$ cat src/rtl/mano_pkg.sv
// Shared constants for the accumulator execution controller:
// opcode values, FSM state encoding and the fixed data width.
package mano_pkg;

    localparam int DATA_W = 8;

    localparam logic [2:0] OP_AND = 3'd0;
    localparam logic [2:0] OP_ADD = 3'd1;
    localparam logic [2:0] OP_LDA = 3'd2;
    localparam logic [2:0] OP_STA = 3'd3;
    localparam logic [2:0] OP_CMA = 3'd4;
    localparam logic [2:0] OP_CLA = 3'd5;
    localparam logic [2:0] OP_CLE = 3'd6;
    localparam logic [2:0] OP_CME = 3'd7;

    typedef enum logic [2:0] {
        S_IDLE    = 3'd0,
        S_RD_REQ  = 3'd1,
        S_RD_WAIT = 3'd2,
        S_EXEC    = 3'd3,
        S_WR_REQ  = 3'd4
    } state_t;

endpackage

$ cat src/rtl/mano_exec_ctrl.sv
// Sequencer for the 8-bit accumulator ALU: takes one instruction,
// fetches its operand into DR, fires one ALU select, retires to AC/E.
module mano_exec_ctrl
    import mano_pkg::*;
#(
    parameter int ADDR_W = 8
) (
    input  logic              clk,
    input  logic              rst_n,
    input  logic              instr_valid,
    output logic              instr_ready,
    input  logic [2:0]        instr_op,
    input  logic [ADDR_W-1:0] instr_addr,
    output logic              mem_rd_req,
    input  logic              mem_rd_gnt,
    input  logic              mem_rd_valid,
    input  logic [DATA_W-1:0] mem_rd_data,
    output logic              mem_wr_req,
    input  logic              mem_wr_gnt,
    output logic [ADDR_W-1:0] mem_addr,
    output logic [DATA_W-1:0] mem_wr_data,
    output logic              alu_and,
    output logic              alu_add,
    output logic              alu_lda,
    output logic              alu_com,
    output logic [DATA_W-1:0] alu_ac,
    output logic [DATA_W-1:0] alu_dr,
    input  logic [DATA_W-1:0] alu_acdata,
    input  logic              alu_cout,
    output logic              e_flag,
    output logic              busy,
    output logic              done
);

    state_t              r_state;
    logic [2:0]          r_op;
    logic [ADDR_W-1:0]   r_addr;
    logic [DATA_W-1:0]   r_ac;
    logic [DATA_W-1:0]   r_dr;
    logic                r_e;
    logic                r_done;
    logic                w_exec;

    assign w_exec      = (r_state == S_EXEC);
    assign instr_ready = (r_state == S_IDLE);
    assign busy        = (r_state != S_IDLE);
    assign mem_rd_req  = (r_state == S_RD_REQ);
    assign mem_wr_req  = (r_state == S_WR_REQ);
    assign mem_addr    = r_addr;
    assign mem_wr_data = r_ac;
    assign alu_ac      = r_ac;
    assign alu_dr      = r_dr;
    assign e_flag      = r_e;
    assign done        = r_done;

    assign alu_and = w_exec && (r_op == OP_AND);
    assign alu_add = w_exec && (r_op == OP_ADD);
    assign alu_lda = w_exec && (r_op == OP_LDA);
    assign alu_com = w_exec && (r_op == OP_CMA);

    always_ff @(posedge clk or negedge rst_n) begin
        if (!rst_n) begin
            r_state <= S_IDLE;
            r_op    <= OP_AND;
            r_addr  <= '0;
            r_ac    <= '0;
            r_dr    <= '0;
            r_e     <= 1'b0;
            r_done  <= 1'b0;
        end else begin
            r_done <= 1'b0;
            unique case (r_state)
                S_IDLE: begin
                    if (instr_valid) begin
                        r_op   <= instr_op;
                        r_addr <= instr_addr;
                        if (instr_op == OP_STA)
                            r_state <= S_WR_REQ;
                        else if (instr_op[2])
                            r_state <= S_EXEC;
                        else
                            r_state <= S_RD_REQ;
                    end
                end
                S_RD_REQ: begin
                    if (mem_rd_gnt)
                        r_state <= S_RD_WAIT;
                end
                S_RD_WAIT: begin
                    if (mem_rd_valid) begin
                        r_dr    <= mem_rd_data;
                        r_state <= S_EXEC;
                    end
                end
                S_EXEC: begin
                    // CLA relies on the ALU driving zero with no select
                    unique case (r_op)
                        OP_AND, OP_LDA, OP_CMA, OP_CLA: r_ac <= alu_acdata;
                        OP_ADD: begin
                            r_ac <= alu_acdata;
                            r_e  <= alu_cout;
                        end
                        OP_CLE:  r_e <= 1'b0;
                        OP_CME:  r_e <= ~r_e;
                        default: r_ac <= r_ac;
                    endcase
                    r_done  <= 1'b1;
                    r_state <= S_IDLE;
                end
                S_WR_REQ: begin
                    if (mem_wr_gnt) begin
                        r_done  <= 1'b1;
                        r_state <= S_IDLE;
                    end
                end
                default: r_state <= S_IDLE;
            endcase
        end
    end

endmodule

$ cat config.mk
export PLATFORM = ihp-sg13g2
export DESIGN_NAME = mano_exec_ctrl
export DESIGN_NICKNAME = d
export VERILOG_FILES = /design/src/rtl/mano_pkg.sv /design/src/rtl/mano_exec_ctrl.sv
export SDC_FILE = /design/constraint.sdc
export NUM_CORES = 1
export LEC_CHECK = 0
export BUFFER_PORTS_ARGS = -buffer_cell sg13g2_buf_2
export CORE_ASPECT_RATIO = 0.9
export CORE_MARGIN = 25
export CORE_UTILIZATION = 35
export CTS_CLUSTER_SIZE = 8
export DETAILED_ROUTE_END_ITERATION = 6
export PLACE_DENSITY = 0.71
export SLEW_MARGIN = 30
export SYNTH_ARGS = -nofsm -noshare
export SYNTH_HDL_FRONTEND = slang
export SYNTH_SLANG_ARGS = --single-unit
export TNS_END_PERCENT = 5
$ cat constraint.sdc
create_clock -name clk -period 1.41 [get_ports clk]
set_clock_uncertainty 0.05 [all_clocks]
set_input_delay 0.0705 -clock clk [delete_from_list [all_inputs] [get_ports clk]]
set_output_delay 0.0705 -clock clk [all_outputs]
set_load 0.02 [all_outputs]
# Word level (Yosys, flattened, before mapping)
# Index checks and enable logic that the tools add are counted.
dict set report word_totals {
  reg_bits 32
  out_inout_bits 42
}
dict set report classes {
  n_eq_ne 15
  mux 10
  n_bitwise 1
  reduce_logical 14
}
# cell n
set op_table {}
lappend op_table {{3-bit equality test, second input constant} 5}
lappend op_table {{3-bit 2-to-1 mux} 5}
lappend op_table {{3-bit by 2-bit equality test with 1-bit output, second input constant} 4}
lappend op_table {{3-bit one-hot mux with 4 select lines} 1}
lappend op_table {{2-bit AND reduction} 4}
lappend op_table {{3-bit by 1-bit equality test with 1-bit output, second input constant} 2}
lappend op_table {{3-bit logical NOT} 2}
lappend op_table {{3-bit nonzero test} 2}
lappend op_table {{5-bit OR reduction} 1}
lappend op_table {{1-bit logical AND} 4}
lappend op_table {{2-bit by 1-bit != test with 1-bit output, second input constant} 2}
lappend op_table {{2-bit != test, second input constant} 2}
lappend op_table {{4-bit AND reduction} 1}
lappend op_table {{1-bit one-hot mux with 3 select lines} 1}
lappend op_table {{2-bit 2-to-1 mux} 1}
lappend op_table {{1-bit one-hot mux with 2 select lines} 1}
lappend op_table {{1-bit 2-to-1 mux} 1}
lappend op_table {{1-bit NOT} 1}

# Longest topological paths before layout
# Gate-level depths: netlist of the first run.
dict set report depth {
  ltp_word 4
  mapped_depth 5
  ltp_nobuf 3
}

# Least setup slack after synthesis of the first run
# Ideal clock, no wire load.
dict set report synth_timing {
  kind {reg2reg}
  start {reg r_state[2]}
  end {reg r_op[1]}
  setup_ns 0.119
  t_arrival_ns 0.832
  required_time_ns 1.241
  setup_slack_ns 0.408
  path_stages_with_launch 6
  synth_period_minus_slack_ns 1.002
  cell_sequence {dfrbpq_1 -> buf_16 -> nor3_2 -> nand2_1 -> buf_4 -> mux2_1}
}
dict set report synth_via {
  elab_chain_len 2
}
# item line
set synth_rtl {}
lappend synth_rtl {{start: declaration} mano_exec_ctrl.sv:35} ;# state_t r_state;
lappend synth_rtl {{start signal: assignment} mano_exec_ctrl.sv:63} ;# r_state <= S_IDLE;
lappend synth_rtl {{start signal: assignment} mano_exec_ctrl.sv:78} ;# r_state <= S_WR_REQ;
lappend synth_rtl {{start signal: assignment} mano_exec_ctrl.sv:80} ;# r_state <= S_EXEC;
lappend synth_rtl {{3-bit logical NOT} n/a}
lappend synth_rtl {{via instr_ready} mano_exec_ctrl.sv:11} ;# output logic instr_ready,
lappend synth_rtl {{2-bit AND reduction (no line)} n/a}
lappend synth_rtl {{end signal: assignment} mano_exec_ctrl.sv:75} ;# r_op <= instr_op;
lappend synth_rtl {{end: declaration} mano_exec_ctrl.sv:36} ;# logic [2:0] r_op;
# The timed path passes the listed nets, and every way through them passes these cells.
# A chain may end at the register's enable or synchronous reset.

# Final worst setup path of the first run
dict set report layout_timing {
  start {reg r_state[0]}
  end {out alu_lda}
}
dict set report layout_via {
  elab_chain_len 2
}
# item line
set layout_rtl {}
lappend layout_rtl {{3-bit by 2-bit equality test with 1-bit output} mano_exec_ctrl.sv:44} ;# assign w_exec = (r_state == S_EXEC);
lappend layout_rtl {{1-bit logical AND} mano_exec_ctrl.sv:58} ;# assign alu_lda = w_exec && (r_op == OP_LDA);
lappend layout_rtl {{end: declaration} mano_exec_ctrl.sv:24} ;# output logic alu_lda,
# No other way between the ends.

==> results of run 1 <==
==> flip-flops by register name, indices dropped and copies added (netlist names) <==
register / count
mem_addr: 8
alu_ac: 8
done: 1
r_op: 3
alu_dr: 8
e_flag: 1
r_state: 3
==> worst max-delay path: stages, from the launching register on <==
cell,delay [ns]
dfrbpq_1,0.23
nand3b_1,0.14
buf_1,0.14
nand2b_1,0.12
nor3_1,0.10
buf_2,0.13
==> metrics by stage <==
step           instances  total power, mW
2_1_floorplan        121            2.986
3_3_place_gp         192            3.448
3_5_place_dp         192            3.463
4_1_cts              230            3.944
5_1_grt              230            4.152
6_report             230            3.908
==> synth_stat cells <==
library cell and n:
nor3_1 4, nand2_1 2, and2_1 4, buf_2 1, a22oi_1 1, inv_1 6
nor2b_2 1, dfrbpq_1 32, a21oi_1 4, nor3_2 1, nand2b_1 5, mux2_1 27
nor4_1 3, nand3_1 3, nor2b_1 4, buf_4 1, buf_16 1, nor2_1 2
or2_1 1, buf_1 9, nand3b_1 3, buf_8 3, o21ai_1 3
==> power by group through the flow <==
stage / sequential (mW) / combinational (mW) / clock, mW
3_5_place_dp: 2.04 / 1.42 / 0
6_report: 2.03 / 1.45 / 0.425
3_3_place_gp: 2.04 / 1.41 / 0
4_1_cts: 2.04 / 1.46 / 0.441
2_1_floorplan: 2.19 / 0.792 / 0
5_1_grt: 2.08 / 1.58 / 0.491
==> path summary, 6_finish.rpt <==
| kind | startpoint | endpoint | cells after the start |
|---|---|---|---|
| setup / recovery | r_state[0] | alu_lda | 5 |
| setup reg to reg | r_state[2] | mem_addr[7] | 4 |
| hold reg to reg | alu_dr[6] | alu_dr[6] | 1 |
| min in group clk | mem_rd_gnt | r_state[0] | 4 |
| max in group asynchronous | rst_n | e_flag | 3 |
| hold / removal | rst_n | mem_addr[2] | 1 |
==> metal layers <==
| layer | up-vias | share of wire | routed length, µm | track usage |
|---|---|---|---|---|
| Metal3 | 4 | 0.53 | 3415 | 0.09470 |
| Metal5 | - | 0 | 0 | 0 |
| Metal2 | 532 | 0.47 | 3029 | 0.1032 |
| Metal4 | 0 | 0.0012 | 8 | 0 |
| Metal1 | 652 | - | - | - |
==> final cells by class <==
class | instances | area (µm²) | area share
multi-input combinational | 68 | 883.6 | 0.2295
clock buffer | 9 | 130.6 | 0.03393
timing repair buffer | 115 | 1236 | 0.3209
sequential | 32 | 1568 | 0.4072
inverter | 6 | 32.66 | 0.008483
==> cell families (layout without fill, tap and decap cells) <==
kind of cell,after synthesis,after routing,synth area share
flip-flops,32,32,0.5830
AO/OA/AOI/OAI,8,8,0.02765
AND/OR/NAND/NOR,33,33,0.1188
buffers and inverters,21,130,0.08840
multiplexers,27,27,0.1822
==> timing repair <==
action                     CTS  global route
setup endpoints to repair    0             0
hold buffers                29             0
hold endpoints to repair    29             0
==> flow_metrics.py, run 1 <==
metrics = {
    "pwr": {
        "clockPowerShare": 0.109,
        "ir_drop_uv": 6622,
        "pwr-share-comb": 0.371,
        "power.internal_mw": 2.794,
        "p_seq_frac": 0.521,
        "power.share.switching": 0.2851,
        "cellLeakagePower_nw": 249.9,
        "power_density_nw_per_um2": 1015,
        "p_switching_mw": 1.114,
    },
    "clocking": {
        "cts_tree": "built",
        "root_buffer": "buf_4",
        "htreeDepth": 3,
        "cts_max_path_buffers": 2,
        "cts_setup_buffers": 0,
        "cts-buffers-inserted": 9,
        "postCtsResizedCells": 0,
        "clock-sinks": 32,
        "clk_pin_slew_ns": 0.03,
        "clock_latency_ns": 0.22,
    },
    "floorplan": {
        "start_util": 0.3695,
        "rows": 21,
        "nWellTaps": 0,
        "die_y_um": 133.2,
        "die_w_um": 142.4,
        "die_area_um2": 18960,
        "ioPinCount": 76,
        "coreArea_um2": 7278,
    },
    "placed_design": {
        "place_area_um2": 3246,
        "portBuffers": 75,
        "dp_hpwl_um": 4842,
        "routabilityCongestion": 0.5760,
        "pre_cts_ws_ns": 0.3762,
    },
    "route": {
        "wire_per_inst_um": 28.06,
        "via_per_inst": 5.165,
        "firstDrtPassIters": 4,
        "drtIter0Drc": 45,
        "vias": 1188,
        "routed_wl_um": 6453,
        "antenna_left": 0,
        "drc": 0,
    },
    "timing": {
        "max-slew-margin-rel": 0.9066,
        "setup_viol_count_final": 0,
        "min_period_ns": 1.207,
        "maxSlewViolCount": 0,
        "tns_ns": 0,
        "hold_viol_final": 0,
        "setup_slack_ns": 0.2027,
        "rsz0062_at_grt": "no",
        "worstMarginPinSlew_ns": 0.2342,
        "fmax_ghz": 0.8283,
        "hold_ws_ns": 0.04331,
        "post-route-period-util": 0.8563,
        "drv_fanout": 0,
    },
    "grt": {
        "grt_overflow_total": 0,
        "antenna_found_initial": 0,
        "grtUsageTotal": 0.04943,
        "grt_pass1_wl_um": 9561,
        "grt_pass1_vias": 1330,
        "grt_max_degree": 9,
    },
    "layout": {
        "layout.nets": 266,
        "diodes": 0,
        "fin_area_um2": 3850,
        "layout_common_cells": "buf_2 (76), dfrbpq_1 (32), dlygate4sd3_1 (29)",
        "area_delta_synth_final_pct": 43.18,
        "final_core_util": 0.5290,
        "layout_commonest_cell": "buf_2",
        "drive_above_1_share": 0.3783,
        "nFillCells": 377,
    },
    "logic_synthesis": {
        "synth_area_leaders": "dfrbpq_1 (58%), mux2_1 (18%), buf_8 (2.6%), buf_1 (2.4%), buf_16 (1.7%)",
        "syn-cell-area_um2": 2689,
        "yosysWarnings": 1,
        "ys_seq_elements": 32,
        "synth_cell_types": 23,
        "synth.top_cell.area_share": 0.5830,
        "syn_nets": 155,
        "ys_seq_area_frac": 0.5830,
        "yosys.area.top_type": "dfrbpq_1",
        "synth_cells": 121,
        "avgSynthCellArea_um2": 22.22,
    },
    "worst_setup_path": {
        "startpoint_type": "flop",
        "crit_arrival_ns": 1.09,
        "r2r_slack_ns": 0.37,
        "crit_path_end_kind": "primary output",
        "worstSetupPathType": "flop to primary output",
        "path_max_fanout": 5,
        "cp.required_ns": 1.29,
    },
    "outcome": {
        "status": "complete, no violations",
    },
    "run": {
        "max-cap-violations": 0,
    },
    "worst_hold_path": {
        "hp-class": "input pin to async pin",
    },
}
Note: power is estimated with default switching activity, not from simulation.
==> run 2: changes to the inputs <==
clock period = 1.5 ns   (was 1.41 ns; I/O delays follow)
==> flow_metrics.py, run 2 (synthesis gave the netlist of run 1 again) <==
metrics = {
    "outcome": {
        "status": "complete, no violations",
    },
    "timing": {
        "worstMarginPinSlew_ns": 0.2464,
        "setup_viol_count_final": 0,
        "drv_fanout": 0,
        "maxSlewViolCount": 0,
        "hold_ws_ns": 0.02015,
        "fmax_ghz": 0.8480,
        "post-route-period-util": 0.7862,
        "rsz0062_at_grt": "no",
        "max-slew-margin-rel": 0.9017,
        "hold_viol_final": 0,
        "min_period_ns": 1.179,
        "setup_slack_ns": 0.3207,
        "tns_ns": 0,
    },
    "layout": {
        "multi_input_area_um2": 883.6,
        "drive_above_1_share": 0.3755,
        "area_delta_synth_final_pct": 42.51,
        "fin_area_um2": 3832,
        "layout.nets": 265,
        "nFillCells": 392,
        "seq_area_um2": 1568,
        "layout_commonest_cell": "buf_2",
        "final_cells": 229,
        "layout_common_cells": "buf_2 (75), dfrbpq_1 (32), dlygate4sd3_1 (28)",
        "diodes": 0,
    },
    "worst_setup_path": {
        "critPathTopFamily": "simple AND/OR/NAND/NOR gates",
        "worstSetupPathType": "flop to primary output",
        "rr_endpoint": "mem_addr[0]",
        "cp.required_ns": 1.37,
        "startpoint_type": "flop",
        "reg2reg_depth": 5,
        "crit_path_end_kind": "primary output",
        "slowest_delay_ns": 0.20,
        "path_cells": "nand3b_1 > buf_1 > nand2b_1 > nor3_1 > buf_2",
        "crit_arrival_ns": 1.05,
        "r2r-start": "r_state[0]",
        "path_max_fanout": 5,
        "crit_slowest_cell": "dfrbpq_1",
        "r2r_slack_ns": 0.33,
        "critPathBufInv": 2,
    },
    "placed_design": {
        "dp.cells": 192,
        "routabilityCongestion": 0.5788,
        "pre_cts_ws_ns": 0.3321,
        "dp_hpwl_um": 4851,
        "portBuffers": 75,
        "place_area_um2": 3244,
    },
    "run": {
        "max-cap-violations": 0,
    },
    "route": {
        "wire_per_inst_um": 27.76,
        "firstDrtPassIters": 4,
        "routed_wl_um": 6356,
        "antenna_left": 0,
        "drtIter0Drc": 68,
        "drc": 0,
        "vias": 1174,
        "via_per_inst": 5.127,
    },
    "floorplan": {
        "die_y_um": 133.2,
        "ioPinCount": 76,
        "rows": 21,
        "nWellTaps": 0,
        "start_util": 0.3695,
        "die_w_um": 142.4,
        "coreArea_um2": 7278,
        "die_area_um2": 18960,
    },
    "grt": {
        "grt.busiest_layer": "Metal2",
        "use_metal2": 0.1064,
        "grt_max_degree": 9,
        "antenna_found_initial": 0,
        "grtUsageTotal": 0.04755,
        "metal4_usage": 0,
        "use_metal3": 0.08559,
        "grt_pass1_vias": 1286,
        "grt_pass1_wl_um": 9216,
        "grt_overflow_total": 0,
    },
    "worst_hold_path": {
        "whs_endpoint": "r_state[0]",
        "hold_start": "instr_valid",
        "holdPathStages": 3,
        "hp-class": "input pin to flop",
    },
    "clocking": {
        "clock-sinks": 32,
        "htreeDepth": 3,
        "cts-buffers-inserted": 9,
        "cts_setup_buffers": 0,
        "clock_latency_ns": 0.22,
        "root_buffer": "buf_4",
        "cts_max_path_buffers": 2,
        "cts_tree": "built",
        "clk_pin_slew_ns": 0.04,
    },
    "pwr": {
        "cellLeakagePower_nw": 247.8,
        "ir_drop_uv": 4667,
        "power_density_nw_per_um2": 959.1,
    },
}
## run 2: report_power, final
part	switching, mW	total [mW]	internal, mW
Clock	0.186	0.405	0.219
Sequential	0.175	1.90	1.73
Combinational	0.689	1.37	0.681
## run 2: worst max-delay path by stage
stage / startpoint / end / slack [ns] / cells after the start
final: r_state[2] / alu_add / 0.32 / 5
after global routing: r_state[2] / alu_lda / 0.18 / 5
after CTS: r_state[2] / alu_and / 0.28 / 5
after detailed placement: r_state[0] / mem_addr[7] / 0.33 / 5
after global placement: r_state[0] / alu_dr[4] / 0.41 / 4
after floorplan: r_state[2] / r_op[1] / 0.50 / 5
## run 2: worst register-to-register path, stage delays in order, from the launching register on
cell	delay, ns
dfrbpq_1	0.19
buf_1	0.13
nor3_2	0.13
nand2_1	0.17
buf_1	0.22
mux2_1	0.18
## run 2: layout make-up
cell class,count,area share
clock buffer,9,0.03409
timing repair buffer,114,0.3177
multi-input combinational,68,0.2306
sequential,32,0.4091
inverter,6,0.008523
## run 2: through the flow
stage / total power, mW / utilization
6_report: 3.675 / 0.5266
3_5_place_dp: 3.260 / 0.4458
2_1_floorplan: 2.807 / -
3_3_place_gp: 3.244 / 0.4458
5_1_grt: 3.885 / 0.5266
4_1_cts: 3.715 / 0.5243
## run 2: timing repair
item	in CTS	in global routing
endpoints found under the hold margin	27	1
gates resized for setup	0	0
hold buffers	27	1
## run 2: layer usage
metal,vias up,routed length (µm)
Metal5,-,0
Metal4,0,51
Metal3,7,3327
Metal2,522,2977
Metal1,645,-
